### config.mk
export PLATFORM = ihp-sg13g2
export DESIGN_NAME = fetch_ifu_flat
export DESIGN_NICKNAME = d
export VERILOG_FILES = /design/src/rtl/fetch_ifu_if.sv /design/src/rtl/fetch_ifu.sv /design/src/flat_wrapper.sv
export SDC_FILE = /design/constraint.sdc
export NUM_CORES = 1
export LEC_CHECK = 0
export ABC_CLOCK_PERIOD_IN_PS = 5150
export BUFFER_PORTS_ARGS = -buffer_cell sg13g2_buf_2
export CAP_MARGIN = 40
export CORE_AREA = 35 35 248 251
export DETAILED_ROUTE_END_ITERATION = 12
export DIE_AREA = 0 0 283 286
export PLACE_DENSITY = 0.87
export SYNTH_ARGS = -nofsm -noshare
export SYNTH_HDL_FRONTEND = slang
export SYNTH_SLANG_ARGS = --single-unit
### constraint.sdc
create_clock -name clk_i -period 5.15 [get_ports clk_i]
set_input_delay 0.515 -clock clk_i [delete_from_list [all_inputs] [get_ports clk_i]]
set_output_delay 0.515 -clock clk_i [all_outputs]
set_load 0.005 [all_outputs]
### src/rtl/fetch_ifu_if.sv
// rtl/fetch_ifu_if.sv - fetch unit handshake bundle: redirect, I-cache request/response, decode queue head
interface fetch_ifu_if #(
   parameter int XLEN = 32
);
   logic            redir_i;
   logic [XLEN-1:0] redir_pc_i;
   logic            ic_req_valid_o;
   logic            ic_req_ready_i;
   logic [XLEN-1:0] ic_req_addr_o;
   logic            ic_rsp_valid_i;
   logic [31:0]     ic_rsp_data_i;
   logic            ic_rsp_err_i;
   logic            id_valid_o;
   logic            id_ready_i;
   logic [31:0]     id_instr_o;
   logic [XLEN-1:0] id_pc_o;
   logic            id_err_o;

   // Fetch unit side
   modport master (
      input  redir_i, redir_pc_i,
      output ic_req_valid_o, ic_req_addr_o,
      input  ic_req_ready_i,
      input  ic_rsp_valid_i, ic_rsp_data_i, ic_rsp_err_i,
      output id_valid_o, id_instr_o, id_pc_o, id_err_o,
      input  id_ready_i
   );

   // Environment side: branch logic, I-cache and decode
   modport slave (
      output redir_i, redir_pc_i,
      input  ic_req_valid_o, ic_req_addr_o,
      output ic_req_ready_i,
      output ic_rsp_valid_i, ic_rsp_data_i, ic_rsp_err_i,
      input  id_valid_o, id_instr_o, id_pc_o, id_err_o,
      output id_ready_i
   );
endinterface

### src/rtl/fetch_ifu.sv
// rtl/fetch_ifu.sv - sequential instruction fetch with credit-limited I-cache requests and a fetch queue
module fetch_ifu #(
   parameter int              XLEN            = 32,
   parameter logic [XLEN-1:0] RESET_PC        = '0,
   parameter int              FQ_DEPTH        = 4,
   parameter int              MAX_OUTSTANDING = 2
) (
   input logic         clk_i,
   input logic         rst_i,
   fetch_ifu_if.master bus
);
   localparam int PTR_W = $clog2(FQ_DEPTH);
   localparam int CNT_W = $clog2(FQ_DEPTH + 1);
   localparam int OUT_W = $clog2(MAX_OUTSTANDING + 1);

   logic [XLEN-1:0]  fetch_pc;
   logic [XLEN-1:0]  rsp_pc;
   logic [OUT_W-1:0] outstanding;
   logic [OUT_W-1:0] drop_cnt;
   logic             halted;
   logic [PTR_W-1:0] wr_ptr;
   logic [PTR_W-1:0] rd_ptr;
   logic [CNT_W-1:0] fq_count;

   logic [31:0]      fq_instr [FQ_DEPTH];
   logic [XLEN-1:0]  fq_pc    [FQ_DEPTH];
   logic             fq_err   [FQ_DEPTH];

   logic             credit_ok;
   logic             req_fire;
   logic             push;
   logic             pop;
   logic             head_valid;
   logic [XLEN-1:0]  redir_target;
   logic             unused_redir_lsbs;

   assign redir_target      = {bus.redir_pc_i[XLEN-1:2], 2'b00};
   assign unused_redir_lsbs = ^bus.redir_pc_i[1:0];

   // Queue slots already promised: occupied entries plus live (non-dropped) requests in flight
   always_comb begin
      credit_ok = (int'(fq_count) + int'(outstanding) - int'(drop_cnt)) < FQ_DEPTH;
   end

   assign bus.ic_req_valid_o = !rst_i && !bus.redir_i && !halted &&
                               (int'(outstanding) < MAX_OUTSTANDING) && credit_ok;
   assign bus.ic_req_addr_o  = fetch_pc;
   assign req_fire           = bus.ic_req_valid_o && bus.ic_req_ready_i;

   assign head_valid = (fq_count != '0);
   assign push       = bus.ic_rsp_valid_i && (drop_cnt == '0) && !bus.redir_i;
   assign pop        = head_valid && bus.id_ready_i && !bus.redir_i;

   // Head fields are forced to zero while empty so reset values need no reset on the storage
   assign bus.id_valid_o = head_valid;
   assign bus.id_instr_o = head_valid ? fq_instr[rd_ptr] : '0;
   assign bus.id_pc_o    = head_valid ? fq_pc[rd_ptr]    : '0;
   assign bus.id_err_o   = head_valid ? fq_err[rd_ptr]   : 1'b0;

   // Control state: PCs, in-flight/drop counters, halt flag and queue pointers; redirect overrides all
   always_ff @(posedge clk_i or posedge rst_i) begin
      if (rst_i) begin
         fetch_pc    <= RESET_PC;
         rsp_pc      <= RESET_PC;
         outstanding <= '0;
         drop_cnt    <= '0;
         halted      <= 1'b0;
         wr_ptr      <= '0;
         rd_ptr      <= '0;
         fq_count    <= '0;
      end else if (bus.redir_i) begin
         fetch_pc    <= redir_target;
         rsp_pc      <= redir_target;
         halted      <= 1'b0;
         outstanding <= outstanding - OUT_W'(bus.ic_rsp_valid_i);
         drop_cnt    <= outstanding - OUT_W'(bus.ic_rsp_valid_i);
         wr_ptr      <= '0;
         rd_ptr      <= '0;
         fq_count    <= '0;
      end else begin
         if (req_fire) begin
            fetch_pc <= fetch_pc + XLEN'(4);
         end
         outstanding <= outstanding + OUT_W'(req_fire) - OUT_W'(bus.ic_rsp_valid_i);
         if (bus.ic_rsp_valid_i && (drop_cnt != '0)) begin
            drop_cnt <= drop_cnt - OUT_W'(1);
         end
         if (push) begin
            wr_ptr <= wr_ptr + PTR_W'(1);
            rsp_pc <= rsp_pc + XLEN'(4);
            if (bus.ic_rsp_err_i) begin
               halted <= 1'b1;
            end
         end
         if (pop) begin
            rd_ptr <= rd_ptr + PTR_W'(1);
         end
         fq_count <= fq_count + CNT_W'(push) - CNT_W'(pop);
      end
   end

   // Queue storage: written on live responses only
   always_ff @(posedge clk_i) begin
      if (push) begin
         fq_instr[wr_ptr] <= bus.ic_rsp_data_i;
         fq_pc[wr_ptr]    <= rsp_pc;
         fq_err[wr_ptr]   <= bus.ic_rsp_err_i;
      end
   end

   a_no_push_when_full: assert property (@(posedge clk_i) disable iff (rst_i)
      !(push && (int'(fq_count) == FQ_DEPTH)));

   a_no_unexpected_rsp: assert property (@(posedge clk_i) disable iff (rst_i)
      !(bus.ic_rsp_valid_i && (outstanding == '0)));
endmodule

### src/flat_wrapper.sv
// flat-port wrapper written by rule: the top's interface ports become plain ports
module fetch_ifu_flat 
#(
   parameter int              XLEN            = 32,
   parameter logic [XLEN-1:0] RESET_PC        = '0,
   parameter int              FQ_DEPTH        = 4,
   parameter int              MAX_OUTSTANDING = 2
)
  (clk_i, rst_i, bus_redir_i, bus_redir_pc_i, bus_ic_req_valid_o, bus_ic_req_addr_o, bus_ic_req_ready_i, bus_ic_rsp_valid_i, bus_ic_rsp_data_i, bus_ic_rsp_err_i, bus_id_valid_o, bus_id_instr_o, bus_id_pc_o, bus_id_err_o, bus_id_ready_i);
  fetch_ifu_if #(.XLEN(XLEN)) bus_i ();
  input logic clk_i;
  input logic rst_i;
  input wire logic [$bits(bus_i.redir_i)-1:0] bus_redir_i;
  input wire logic [$bits(bus_i.redir_pc_i)-1:0] bus_redir_pc_i;
  output wire logic [$bits(bus_i.ic_req_valid_o)-1:0] bus_ic_req_valid_o;
  output wire logic [$bits(bus_i.ic_req_addr_o)-1:0] bus_ic_req_addr_o;
  input wire logic [$bits(bus_i.ic_req_ready_i)-1:0] bus_ic_req_ready_i;
  input wire logic [$bits(bus_i.ic_rsp_valid_i)-1:0] bus_ic_rsp_valid_i;
  input wire logic [$bits(bus_i.ic_rsp_data_i)-1:0] bus_ic_rsp_data_i;
  input wire logic [$bits(bus_i.ic_rsp_err_i)-1:0] bus_ic_rsp_err_i;
  output wire logic [$bits(bus_i.id_valid_o)-1:0] bus_id_valid_o;
  output wire logic [$bits(bus_i.id_instr_o)-1:0] bus_id_instr_o;
  output wire logic [$bits(bus_i.id_pc_o)-1:0] bus_id_pc_o;
  output wire logic [$bits(bus_i.id_err_o)-1:0] bus_id_err_o;
  input wire logic [$bits(bus_i.id_ready_i)-1:0] bus_id_ready_i;
  assign bus_i.redir_i = bus_redir_i;
  assign bus_i.redir_pc_i = bus_redir_pc_i;
  assign bus_ic_req_valid_o = bus_i.ic_req_valid_o;
  assign bus_ic_req_addr_o = bus_i.ic_req_addr_o;
  assign bus_i.ic_req_ready_i = bus_ic_req_ready_i;
  assign bus_i.ic_rsp_valid_i = bus_ic_rsp_valid_i;
  assign bus_i.ic_rsp_data_i = bus_ic_rsp_data_i;
  assign bus_i.ic_rsp_err_i = bus_ic_rsp_err_i;
  assign bus_id_valid_o = bus_i.id_valid_o;
  assign bus_id_instr_o = bus_i.id_instr_o;
  assign bus_id_pc_o = bus_i.id_pc_o;
  assign bus_id_err_o = bus_i.id_err_o;
  assign bus_i.id_ready_i = bus_id_ready_i;
  fetch_ifu #(.XLEN(XLEN), .RESET_PC(RESET_PC), .FQ_DEPTH(FQ_DEPTH), .MAX_OUTSTANDING(MAX_OUTSTANDING)) u_core (.clk_i(clk_i), .rst_i(rst_i), .bus(bus_i));
endmodule
; Word-level counts from Yosys, hierarchy flattened
; Memories as Yosys holds them, arrays and structs flattened.
; Cells that the tools add are included.
; Widths: inputs -> output; s select.
[classes]
n_reduce_logical = 22
n_addsub = 12
n_mux = 20
order_cmp = 2
[ops]
columns = cell, count
row1 = $mux 32, 6
row2 = $add 32x3->32 const B, 2
row3 = $lt 32x4->1 const B, 1
row4 = $sub 32x3->32, 1
row5 = $mux 2, 7
row6 = $reduce_bool 2->1, 6
row7 = $logic_and 1x1->1, 10
row8 = $mux 1, 6
row9 = $add 2x1->2 const B, 2
row10 = $add 3x2->4, 1
row11 = $sub 2x1->2, 2
row12 = $add 3x1->3, 1
row13 = $logic_not 1->1, 3
row14 = $mux 3, 1
row15 = $reduce_bool 3->1, 1
row16 = $sub 3x1->3, 1
row17 = $add 2x1->2, 1
row18 = $logic_not 2->1, 1
row19 = $lt 2x2->1 const B, 1
row20 = $reduce_and 2->1, 1
row21 = $sub 2x1->2 const B, 1
[totals]
wordCells = 67
n_memories = 3
mem_bits_rw = 260
output_inout_bits = 99
inputBits = 71
ff_bits = 76
[memory_table]
columns = memory, depth, word_bits, read_ports, rd_ports_with_merged_regs, wr, line
row1 = u_core.fq_instr, 4, 32, 1, 0, 1, fetch_ifu.sv:25  ; logic [31:0] fq_instr [FQ_DEPTH];
row2 = u_core.fq_pc, 4, 32, 1, 0, 1, fetch_ifu.sv:26  ; logic [XLEN-1:0] fq_pc [FQ_DEPTH];
row3 = u_core.fq_err, 4, 1, 1, 0, 1, fetch_ifu.sv:27  ; logic fq_err [FQ_DEPTH];

; Depth between registers and ports, before layout
; Gate-level depths: netlist of run 1.
[depth]
word_depth = 9
depth_mapped = 10

; Least setup slack after synthesis of run 1
; No wires, ideal clock.
[synth_path]
path_kind = input-to-output
startpoint = in bus_redir_i
endpoint = out bus_ic_req_valid_o
path_slack_ns = 3.501
arrival_time_ns = 1.134
cell_stages = 6
path_cell_list = buf_2 nor4_1 o21ai_1 a221oi_1 buf_2 buf_2
[synth_between]
elab_chain_len = 5
[synth_rtl]
columns = item, line
row1 = from (decl), flat_wrapper.sv:13  ; input wire logic [$bits(bus_i.redir_i)-1:0] bus_redir_i;
row2 = $logic_not 1->1, fetch_ifu.sv:45  ; assign bus.ic_req_valid_o = !rst_i && !bus.redir_i && !halted &&
row3 = $logic_and 1x1->1 (3 in a row), fetch_ifu.sv:45
row4 = $logic_and 1x1->1, fetch_ifu.sv:46  ; (int'(outstanding) < MAX_OUTSTANDING) && credit_ok;
row5 = to (decl), flat_wrapper.sv:15  ; output wire logic [$bits(bus_i.ic_req_valid_o)-1:0] bus_ic_req_valid_o;
; No other way between the ends.

; Worst setup path after layout of run 1
[layout_path]
startpoint = reg u_core.rd_ptr[0]
endpoint = out bus_id_instr_o[5]
[layout_between]
elab_chain_len = 2
[layout_rtl]
columns = item, line
row1 = from (decl), fetch_ifu.sv:22  ; logic [PTR_W-1:0] rd_ptr;
row2 = from (signal assigned), fetch_ifu.sv:96  ; rd_ptr <= rd_ptr + PTR_W'(1);
row3 = $mem_v2 4x32, -
row4 = $mux 32, fetch_ifu.sv:56  ; assign bus.id_instr_o = head_valid ? fq_instr[rd_ptr] : '0;
row5 = to (decl), flat_wrapper.sv:22  ; output wire logic [$bits(bus_i.id_instr_o)-1:0] bus_id_instr_o;
; No other way between the ends.

==> results of run 1 <==
## state kept, by name (all words and copies together) (netlist names), 3 cells and up
| signal | flops |
|---|---|
| u_core.bus.ic_req_addr_o | 30 |
| u_core.rsp_pc | 30 |
| u_core.fq_count | 3 |
| u_core.fq_pc | 120 |
| u_core.fq_instr | 128 |
| u_core.fq_err | 4 |
## synthesized netlist by cell type, types with 3 or more instances
library cell  count
nand3b_1          4
a21oi_1          20
nand2_1          64
and4_1            7
a21o_1            4
nand2b_1          3
nor2b_1          68
xor2_1           14
nor4_1            6
dfrbpq_1        324
xnor2_1          37
buf_4             8
a22oi_1          16
a221oi_1          3
buf_2            40
and2_1           10
mux4_1           63
nor3_1           12
buf_1            67
inv_1            28
nand4_1          21
nand3_1          20
o21ai_1          68
nor2_1           41
mux2_1          249
and3_1            7
## power groups by stage
stage               Sequential [mW]  Clock, mW  Combinational [mW]
CTS                            4.45       2.24                1.40
finish                         4.45       2.23                1.38
floorplan                      4.36          0                1.06
global placement               4.44          0                1.34
global route                   4.49       2.32                1.49
detailed placement             4.47          0                1.38
## worst max path at each step
| stage | depth (start not counted) | end | slack [ps] |
|---|---|---|---|
| final | 6 | bus_id_instr_o[5] | 2440 |
| after global routing | 6 | bus_id_instr_o[8] | 2310 |
| after CTS | 6 | bus_id_instr_o[8] | 2390 |
| after detailed placement | 10 | u_core.fq_instr[2][12]$_DFFE_PP_ | 2550 |
| after global placement | 10 | u_core.fq_instr[2][10]$_DFFE_PP_ | 2570 |
| after floorplan | 1 | u_core.bus.ic_req_addr_o[10]$_DFFE_PP0P_ | 3170 |
## cells by family (layout without fill, tap and decap cells)
| group | Yosys count | count (layout) |
|---|---|---|
| compound gates | 112 | 112 |
| flops | 324 | 324 |
| xor+xnor | 51 | 51 |
| simple gates | 271 | 271 |
| other cells | 2 | 256 |
| mux | 312 | 312 |
| buf+inv | 145 | 362 |
## stage by stage
stage                     worst slack [ps]  cells  total power, mW  util (%)  area [sq um]
after CTS                             2391   1688            8.082     74.98         33750
final                                 2437   1688            8.056     74.98         33750
after detailed placement              2551   1630            5.843     69.64         31350
after floorplan                       3173   1471            5.415         -         30060
after global routing                  2314   1688            8.304     74.98         33750
after global placement                2569   1630            5.779     69.64         31350
## area by class of cell
class                           instances  share of cell area (%)
Inverter                               28                  0.4516
Sequential cell                       324                   47.03
Clock buffer                           57                   7.081
Tie cell                              256                   5.505
Multi-Input combinational cell        746                   33.09
Clock inverter                          1                 0.03226
Timing Repair Buffer                  276                   6.812
## worst max-delay path, delay by kind of cell, from the launching register on
family        cells  cell delay, ps
simple gates      1              90
flops             1             230
mux               1             350
buf+inv           4            1210
## routing by layer
metal   up-vias  track usage, %  share of wire (%)
Metal5        -               0                  0
Metal2     4803           21.31                 53
Metal1     5319               -                  -
Metal4        0          0.1209                2.7
Metal3      237           13.79                 44
==> flow_summary_export.csv, run 1 <==
group,metric,value,unit
die,dieArea,80940,sq um
routing,vias,10360,
critical_path,r2r-end,"u_core.fq_instr[2][9]$_DFFE_PP_",
clock_tree,cts.clk_slew.worst_paths,30,ps
routing,metal3WireLength,24140,microns
global_routing,grt_max_degree,9,
synth,ys.flop_type,"dfrbpq_1",
die,well_tap_count,0,
critical_path,startpoint,"u_core.rd_ptr[0]$_DFFE_PP0P_",
worst_hold_path,hold_end,"u_core.fq_pc[0][10]$_DFFE_PP_",
die,io_pins,170,
clock_tree,cts_setup_buffers,0,
layout,seqCellArea,15870,sq um
placement,dp_hpwl,41650,microns
synth,synthXorXnorAreaFrac,2.624,%
layout,area_growth,19.60,%
layout,drive_gt1_share,13.33,%
synth,synth_compound_area_share,3.830,%
power_and_ir_drop,ir_drop,2.912,mV
timing,fanout_violations,0,
timing,setup_tns,0,ps
routing,drt_pre_antenna_iters,5,
power_and_ir_drop,powerDensity,238.7,nW/um^2
critical_path,critPathMostFrequentCell,"buf_1",
synth,synthMuxAreaShare,24.52,%
global_routing,grt_pass1_vias,11070,
critical_path,reg2reg_depth,10,
layout,multi_input_area,11170,sq um
worst_hold_path,hold_depth,2,
critical_path,reg2reg_from,"u_core.drop_cnt[0]$_DFFE_PP0P_",
clock_tree,clockBufferDepth,3,
layout,final_cell_mix,"dfrbpq_1, tiehi, mux2_1",
routing,wirelength_metal2,28800,microns
power_and_ir_drop,switching_share,18.85,%
synth,yosys_warnings,1,
timing,worst_slew_pin_slew,501.5,ps
worst_hold_path,hold_start,"u_core.fq_pc[0][10]$_DFFE_PP_",
die,fp.dieW,283,microns
placement,gp_congestion,0.5453,
critical_path,required,4640,ps
clock_tree,root_buffer,"buf_8",
timing,skew,8.440,ps
critical_path,worstPathMaxFanout,8,
layout,layout_commonest_cell,"dfrbpq_1",
critical_path,crit_path_top_delay_cell,"buf_1",
routing,drt_wl_total,54430,microns
clock_tree,cts_made_buffers,50,
layout,fill_cells,1722,
critical_path,criticalPathCategory,"reg -> out",
die,die_h,286,microns
routing,drc,0,
synth,netlist_top_cells_area,"dfrbpq_1, mux2_1, mux4_1",
timing,max_freq,0.3686,GHz
timing,slew_headroom,80.00,%
routing,ant_nets,0,
timing,min_period,2713,ps
routing,vias_per_cell,6.137,
synth,synth_cell_types,35,
synth,ys_seq_area_share,56.25,%
routing,wl_metal4,1490,microns
critical_path,rrSetupSlack,2770,ps
global_routing,track_usage,8.611,%
job,maxCapViolCount,0,
clock_tree,clock_latency,320,ps
worst_hold_path,hp-class,"reg -> reg",
power_and_ir_drop,intPower,6.537,mW
power_and_ir_drop,power.switching,1.519,mW
die,rows,56,
global_routing,grt_pass1_wl,82220,microns
status,status,"finished clean",
power_and_ir_drop,clockPowerShare,27.6,%
critical_path,cp_slowest_stage_delay,430,ps
routing,wl_per_cell,32.25,microns
clock_tree,ctsHoldBuffers,0,
critical_path,crit_path_start_kind,"flip-flop",
global_routing,antenna_found_initial,0,
power_and_ir_drop,pwr-share-comb,17.2,%
placement,port_buffers,163,
routing,drt_iter0_markers,477,
layout,antennaDiodeCount,0,
layout,final_nets,1753,
clock_tree,htreeDepth,3,
synth,ys_ff_latch,324,
critical_path,cp_cell_sequence,"buf_1, buf_1, buf_1, mux4_1, nor2b_1, buf_2",
clock_tree,cts_sinks,324,
synth,netlist_instances,1217,
timing,rsz0062_at_grt,"false",
power_and_ir_drop,p_leak,961.1,nW
synth,syn_avg_cell_area,23.19,sq um
synth,synth_comb_area_leader,"multiplexers",
synth,synth_area,28220,sq um
clock_tree,cts_resized,0,
synth,yosys.area.top_type,"dfrbpq_1",
timing,hold_slack,285.1,ps
critical_path,cp.arrival,2200,ps
timing,hold_violations,0,
die,core-area,45010,sq um
timing,fin_crit_sh,52.68,%
die,start_util,62.69,%
power_and_ir_drop,p_seq_share,55.2,%
clock_tree,cts_tree,"built",
synth,yosysTopAreaCellShare,56.25,%
synth,synth-simple-area-share,8.597,%
timing,setup_violations,0,
timing,drv_slew,0,
global_routing,overflow,0,
critical_path,cp-end-kind,"output pin",
(Power assumes the default switching activity.)
==> run 2, diff against run 1 <==
Settings changed: ABC_CLOCK_PERIOD_IN_PS 5150 to 2460, CORE_AREA 35 35 248 251 to 35 35 267 270, DIE_AREA 0 0 283 286 to 0 0 302 305, PLACE_DENSITY 0.87 to 0.78.
Clock period 5.15 ns to 2.46 ns, I/O delays scaled along.
==> run 2 against run 1 <==
  * Clock-buffer cell count unchanged
  * Register-to-register slack lost 2200 ps
  * Cell area increased by 0.45%
  * Highest routed layer unchanged
  * Routed wire length down 1.8%
  * First-iteration DRC count down 18%
  * Combinational power grew 110%
  * Critical path depth did not move
  * Sequential cell count is the same
  * Total power rose by 110%
  * Non-clock buffer count up 13
  * Core utilization decreased by 12 points
  * Critical path type unchanged
==> flow_summary_export.csv, run 2 (synthesis gave the netlist of run 1 again) <==
group,metric,value,unit
status,status,"finished clean",
clock_tree,ctsHoldBuffers,0,
clock_tree,cts_sinks,324,
placement,placed_cell_area,31500,sq um
routing,wirelength_metal2,28150,microns
die,start_util,52.78,%
timing,worst_slew_pin_slew,581.7,ps
global_routing,grt_pass1_vias,10740,
routing,drc,0,
critical_path,crit_path_start_kind,"flip-flop",
timing,setup_tns,0,ps
critical_path,critical_path.top_delay_family,"buffers and inverters",
critical_path,r2r-end,"u_core.fq_pc[1][29]$_DFFE_PP_",
die,core-area,53460,sq um
layout,antennaDiodeCount,0,
power_and_ir_drop,power.switching,3.122,mW
critical_path,cp-end-kind,"output pin",
timing,min_period,2040,ps
critical_path,critPathMostFrequentCell,"buf_1",
timing,drv_slew,0,
die,rows,61,
power_and_ir_drop,powerDensity,496.5,nW/um^2
timing,fin_crit_sh,82.92,%
worst_hold_path,hold_end,"u_core.rsp_pc[22]$_DFFE_PP0P_",
routing,ant_nets,0,
die,well_tap_count,0,
layout,fill_cells,2501,
critical_path,crit_path_top_delay_cell,"nor3_1",
power_and_ir_drop,p_seq_share,55.2,%
routing,wl_per_cell,31.43,microns
critical_path,critPathBufInv,4,
power_and_ir_drop,p_total,16.83,mW
layout,final_nets,1766,
placement,dp_hpwl,41910,microns
timing,fanout_violations,0,
routing,drt_iter0_markers,393,
power_and_ir_drop,ir_drop,6.896,mV
power_and_ir_drop,clockPowerShare,27.6,%
die,dieArea,92110,sq um
layout,final_cell_area,33900,sq um
worst_hold_path,hold_start,"bus_redir_pc_i[22]",
timing,skew,11.52,ps
layout,layout_commonest_cell,"dfrbpq_1",
layout,largest_reg_flops,128,
worst_hold_path,hp-class,"in -> reg",
clock_tree,root_buffer,"buf_8",
placement,port_buffers,163,
timing,rsz0062_at_grt,"false",
layout,drive_gt1_share,14.52,%
layout,final_cells,1701,
routing,metal3WireLength,24730,microns
die,fp.dieW,302,microns
critical_path,rrSetupSlack,590,ps
timing,setup_violations,0,
timing,slew_headroom,76.80,%
critical_path,cp_slowest_stage_delay,430,ps
placement,placed_cells,1643,
global_routing,grt_pass1_wl,79350,microns
power_and_ir_drop,intPower,13.71,mW
timing,hold_violations,0,
clock_tree,cts_tree,"built",
critical_path,reg2reg_from,"u_core.drop_cnt[0]$_DFFE_PP0P_",
worst_hold_path,hold_depth,3,
routing,drt_wl_total,53460,microns
layout,regMostFlops,"u_core.fq_instr",
placement,gp_congestion,0.5436,
layout,top_regs,"u_core.fq_instr (128), u_core.fq_pc (120)",
global_routing,grt_max_degree,9,
critical_path,worstPathMaxFanout,8,
die,io_pins,170,
timing,hold_slack,104.1,ps
die,die_h,305,microns
routing,maxUsedRoutingLayer,"Metal4",
global_routing,track_usage,7.359,%
timing,max_freq,0.4902,GHz
layout,area_growth,20.13,%
clock_tree,cts_resized,0,
routing,wl_metal4,579,microns
clock_tree,cts_made_buffers,50,
job,maxCapViolCount,0,
power_and_ir_drop,p_leak,1455,nW
routing,vias_per_cell,5.894,
critical_path,criticalPathCategory,"reg -> out",
critical_path,required,2210,ps
critical_path,cp_cell_sequence,"buf_1, nor3_1, buf_4, buf_1, nor2b_1, buf_2",
layout,final_cell_mix,"dfrbpq_1, tiehi, mux2_1",
critical_path,cp.arrival,1790,ps
power_and_ir_drop,pwr-share-comb,17.2,%
routing,drt_pre_antenna_iters,6,
clock_tree,htreeDepth,3,
critical_path,reg2reg_depth,9,
clock_tree,clock_latency,320,ps
global_routing,antenna_found_initial,0,
clock_tree,cts.clk_slew.worst_paths,30,ps
power_and_ir_drop,switching_share,18.55,%
clock_tree,clockBufferDepth,3,
routing,vias,10030,
global_routing,overflow,0,
clock_tree,cts_setup_buffers,0,
## run 2: cell types whose count changed in the layout (fill, tap and decap cells not counted)
cell and change:
buf_2 +19, buf_4 +3, buf_1 -9
## run 2: how the worst max path moves through the flow
| stage | start | end | slack, ps | depth (start not counted) |
|---|---|---|---|---|
| after CTS | u_core.fq_count[0]$_DFF_PP0_ | bus_id_instr_o[26] | 380 | 6 |
| after floorplan | rst_i | u_core.bus.ic_req_addr_o[10]$_DFFE_PP0P_ | 750 | 1 |
| after global routing | u_core.fq_count[0]$_DFF_PP0_ | bus_id_instr_o[26] | 220 | 6 |
| after global placement | u_core.drop_cnt[0]$_DFFE_PP0P_ | u_core.fq_instr[1][8]$_DFFE_PP_ | 660 | 7 |
| final | u_core.fq_count[0]$_DFF_PP0_ | bus_id_instr_o[26] | 420 | 6 |
| after detailed placement | u_core.drop_cnt[0]$_DFFE_PP0P_ | u_core.fq_pc[1][29]$_DFFE_PP_ | 630 | 9 |
## run 2: metrics by stage
| stage | utilization (%) | setup WS [ps] |
|---|---|---|
| floorplan | - | 751.7 |
| global placement | 58.92 | 660.5 |
| detailed placement | 58.92 | 626.5 |
| CTS | 63.41 | 376.7 |
| global route | 63.41 | 221.0 |
| finish | 63.41 | 420.2 |
## run 2: cell type report
class / count / area (sq um) / area share (%)
timing repair buffer: 289 / 2449 / 7.226
inverter: 28 / 152.4 / 0.4496
multi-input combinational: 746 / 11170 / 32.94
clock buffer: 57 / 2390 / 7.049
sequential: 324 / 15870 / 46.82
clock inverter: 1 / 10.89 / 0.03211
tie: 256 / 1858 / 5.481
## run 2: worst register-to-register path, stage by stage (launching register included)
cell	delay, ps
dfrbpq_1	220
nor2_1	130
nand2_2	150
nor2_1	160
nand3b_1	520
buf_4	240
buf_2	150
buf_1	100
nand2_1	40
o21ai_1	40
## run 2: metal layers
layer   vias up  GRT usage (%)
Metal5        -              0
Metal4        0        0.06387
Metal3      102          12.43
Metal2     4587          17.36
Metal1     5337              -
## run 2: power groups by stage
stage	clock, mW	combinational (mW)	sequential (mW)
after CTS	4.69	2.94	9.30
after global placement	0	2.87	9.30
final	4.64	2.90	9.29
after detailed placement	0	2.91	9.35
after global routing	4.86	3.14	9.38
after floorplan	0	2.22	9.12
==> run 3, diff against run 2 <==
Settings changed: ABC_AREA set to 1, ABC_CLOCK_PERIOD_IN_PS 2460 to 1950, CORE_AREA 35 35 267 270 to 35 35 257 260, DIE_AREA 0 0 302 305 to 0 0 292 295, PLACE_DENSITY 0.78 to 0.82.
Clock period 2.46 ns to 1.95 ns, I/O delays scaled along.
==> run 3 against run 2 <==
  * The run now ends with setup timing unresolved
  * First-iteration DRC count is 110% higher
  * Largest power group unchanged
  * Die area is 6.5% lower
  * Critical path type is now reg -> reg
  * Register-to-register slack worse by 790 ps
  * Largest cell class unchanged
==> flow_summary_export.csv, run 3 <==
group,metric,value,unit
status,status,"complete, but fails checks",
die,core-area,48620,sq um
synth,synth_cell_types,28,
timing,drv_slew,0,
job,maxCapViolCount,0,
layout,fill_cells,2146,
synth,synthTopCellsByCount,"o21ai_1, nand2_1, dfrbpq_1, inv_1, a21oi_1",
critical_path,rrSetupSlack,-200,ps
placement,placed_cell_area,32940,sq um
clock_tree,cts.clk_slew.worst_paths,30,ps
critical_path,reg2reg_from,"u_core.bus.ic_req_addr_o[3]$_DFFE_PP0P_",
die,die_h,295,microns
die,dieArea,86140,sq um
status,failed_checks,"setup timing",
routing,wl_per_cell,24.36,microns
global_routing,track_usage,9.167,%
global_routing,grt_pass1_wl,96000,microns
critical_path,criticalPathCategory,"reg -> reg",
critical_path,worstPathMaxFanout,3,
critical_path,critical_path.top_delay_family,"simple AND/OR/NAND/NOR gates",
power_and_ir_drop,p_seq_share,53.5,%
power_and_ir_drop,pwr-share-comb,19.7,%
timing,setup_violations,9,
layout,seqCellArea,15880,sq um
layout,area_growth,25.77,%
global_routing,grt_max_degree,9,
critical_path,cp-end-kind,"flip-flop",
routing,wirelength_metal2,32460,microns
timing,rsz0062_at_grt,"true",
critical_path,cp.arrival,2350,ps
routing,vias_per_cell,5.751,
die,well_tap_count,0,
timing,finalWorstSetupSlack,-204.5,ps
routing,drt_pre_antenna_iters,5,
placement,dp_hpwl,46060,microns
critical_path,required,2150,ps
critical_path,crit_cells,23,
layout,largest_reg_flops,128,
timing,fanout_violations,0,
routing,drt_iter0_markers,826,
power_and_ir_drop,switching_share,22.89,%
timing,slew_headroom,87.95,%
layout,final_cell_mix,"o21ai_1, dfrbpq_1, nand2_1",
clock_tree,cts_sinks,324,
global_routing,overflow,0,
timing,worst_slew_pin_slew,302.1,ps
critical_path,crit_path_top_delay_cell,"dfrbpq_1",
critical_path,crit_path_start_kind,"flip-flop",
routing,drc,0,
routing,ant_nets,0,
synth,yosysMostFrequentCell,"o21ai_1",
critical_path,cp_cell_sequence,"nand3_1, nor2_2, nand2_2, nor2_2, nand2_2, nor2b_2, nand2_2, nor2b_2, nand2_2, nor2_2, buf_2, nand2_2, nor2_2, nand2_2, nor2_2, nand3_1, nor2_2, nand2_2, nor3_2, nand2_2, xnor2_1, nand2_1, nand2_1",
synth,netlist_instances,1862,
routing,metal3WireLength,26900,microns
synth,ys.flop_type,"dfrbpq_1",
global_routing,antenna_found_initial,0,
critical_path,r2r-end,"u_core.bus.ic_req_addr_o[31]$_DFFE_PP0P_",
clock_tree,clockBufferDepth,3,
power_and_ir_drop,ir_drop,13.87,mV
power_and_ir_drop,intPower,16.86,mW
layout,regMostFlops,"u_core.fq_instr",
synth,ys_ff_latch,324,
routing,vias,14570,
layout,final_nets,2598,
clock_tree,root_buffer,"buf_8",
layout,antennaDiodeCount,0,
layout,utilization,74.04,%
clock_tree,clock_latency,330,ps
power_and_ir_drop,clockPowerShare,26.8,%
routing,drt_wl_total,61710,microns
timing,skew,13.62,ps
layout,final_cell_area,36000,sq um
critical_path,critPathBufInv,1,
power_and_ir_drop,p_total,21.86,mW
timing,hold_violations,0,
critical_path,reg2reg_depth,23,
layout,top_regs,"u_core.fq_instr (128), u_core.fq_pc (120)",
die,rows,58,
worst_hold_path,hp-class,"in -> reg",
power_and_ir_drop,powerDensity,607.2,nW/um^2
layout,drive_gt1_share,11.92,%
clock_tree,ctsHoldBuffers,0,
die,io_pins,170,
synth,yosysTopAreaCellShare,55.46,%
synth,yosys.area.top_type,"dfrbpq_1",
global_routing,grt_pass1_vias,14630,
timing,fin_crit_sh,110.5,%
critical_path,cp_slowest_stage_delay,190,ps
clock_tree,cts_made_buffers,50,
die,fp.dieW,292,microns
critical_path,endpoint,"u_core.bus.ic_req_addr_o[31]$_DFFE_PP0P_",
timing,min_period,2155,ps
die,start_util,58.87,%
critical_path,critPathMostFrequentCell,"nand2_2",
layout,layout_commonest_cell,"o21ai_1",
timing,max_freq,0.4641,GHz
synth,synth_area,28620,sq um
clock_tree,htreeDepth,3,
routing,wl_metal4,2346,microns
placement,port_buffers,163,
power_and_ir_drop,p_leak,1027,nW
layout,multi_input_area,10890,sq um
synth,yosys_warnings,1,
critical_path,startpoint,"u_core.bus.ic_req_addr_o[3]$_DFFE_PP0P_",
synth,syn_avg_cell_area,15.37,sq um
placement,gp_congestion,0.5434,
synth,netlist_top_cells_area,"dfrbpq_1, o21ai_1, nand2_1",
timing,setup_tns,-1166,ps
clock_tree,cts_tree,"built",
power_and_ir_drop,power.switching,5.004,mW
synth,ys_seq_area_share,55.46,%
==> run 3: changes by cell type in the layout (fill, tap and decap cells not counted), moves of 19 or more <==
cell / previous run / this run
inv_1: 28 / 169
buf_1: 104 / 291
a22oi_1: 16 / 51
nor2b_1: 68 / 2
nand3_1: 20 / 99
mux2_1: 249 / 0
o21ai_1: 68 / 357
nand2_1: 64 / 320
xnor2_1: 37 / 18
mux4_1: 63 / 0
a21oi_1: 20 / 161
nand2b_1: 3 / 131
==> run 3: through the flow <==
step | hold slack (ps) | instances | setup WS, ps
global placement | 274.4 | 2399 | -10.02
detailed placement | 279.1 | 2400 | -97.15
floorplan | 262.3 | 2116 | -154.7
CTS | 33.57 | 2542 | -68.65
finish | 68.85 | 2533 | -204.5
global route | 31.08 | 2533 | -387.2
==> run 3: repair_timing <==
action / CTS / global route
setup buffers: 84 / 18
setup endpoints to repair: 20 / 38
gates resized for setup: 6 / 31
pin swaps: 13 / 19
==> run 3: power groups by stage <==
stage / clock network, mW / registers [mW] / logic [mW]
global placement: 0 / 11.7 / 4.11
global route: 6.11 / 11.8 / 4.84
floorplan: 0 / 11.6 / 2.61
CTS: 5.88 / 11.7 / 4.31
detailed placement: 0 / 11.7 / 4.25
finish: 5.86 / 11.7 / 4.30
==> run 3: cell type report <==
type                    count  area share (%)
multi-input cells        1231           30.26
repair buffers            491           11.16
tie cells                 256           5.161
inverters                 173           2.646
flip-flops and latches    324           44.11
clock buffers              57           6.638
clock inverters             1         0.03024
==> run 3: layer usage <==
layer / vias up / share of wire, % / global-route usage, %
Metal4: 0 / 3.8 / 0.3570
Metal2: 6617 / 53 / 22.63
Metal5: - / 0 / 0
Metal1: 7513 / - / -
Metal3: 438 / 44 / 14.54
==> run 3: cells by family (layout without fill, tap and decap cells) <==
kind of cell | Yosys count | after routing | synth area share [%]
and+or+nand+nor | 635 | 635 | 18.14
buffers and inverters | 305 | 722 | 6.657
xor gates and xnor gates | 24 | 24 | 1.217
AOI/OAI and AO/OA | 572 | 572 | 18.48
other | 2 | 256 | 0.05072
DFF | 324 | 324 | 55.46
==> run 3: worst reg2reg max path: stages (launching register included) <==
cell and delay (ps):
dfrbpq_1 190, nand3_1 120, nor2_2 110, nand2_2 70, nor2_2 80, nand2_2 60, nor2b_2 70, nand2_2 70
nor2b_2 80, nand2_2 70, nor2_2 60, buf_2 90, nand2_2 50, nor2_2 70, nand2_2 70, nor2_2 70
nand3_1 120, nor2_2 80, nand2_2 80, nor3_2 110, nand2_2 80, xnor2_1 100, nand2_1 50, nand2_1 60
==> run 3: worst min-delay path by stage <==
| stage | slack [ps] | start | end | cells after the start |
|---|---|---|---|---|
| 2_1_floorplan | 260 | u_core.halted$_DFFE_PP0P_ | u_core.halted$_DFFE_PP0P_ | 2 |
| 3_5_place_dp | 280 | u_core.fq_instr[0][21]$_DFFE_PP_ | u_core.fq_instr[0][21]$_DFFE_PP_ | 2 |
| 4_1_cts | 30 | bus_redir_pc_i[5] | u_core.rsp_pc[5]$_DFFE_PP0P_ | 3 |
| 6_report | 70 | bus_redir_pc_i[5] | u_core.rsp_pc[5]$_DFFE_PP0P_ | 3 |
| 3_3_place_gp | 270 | u_core.fq_instr[0][8]$_DFFE_PP_ | u_core.fq_instr[0][8]$_DFFE_PP_ | 2 |
| 5_1_grt | 30 | bus_redir_pc_i[10] | u_core.rsp_pc[10]$_DFFE_PP0P_ | 3 |
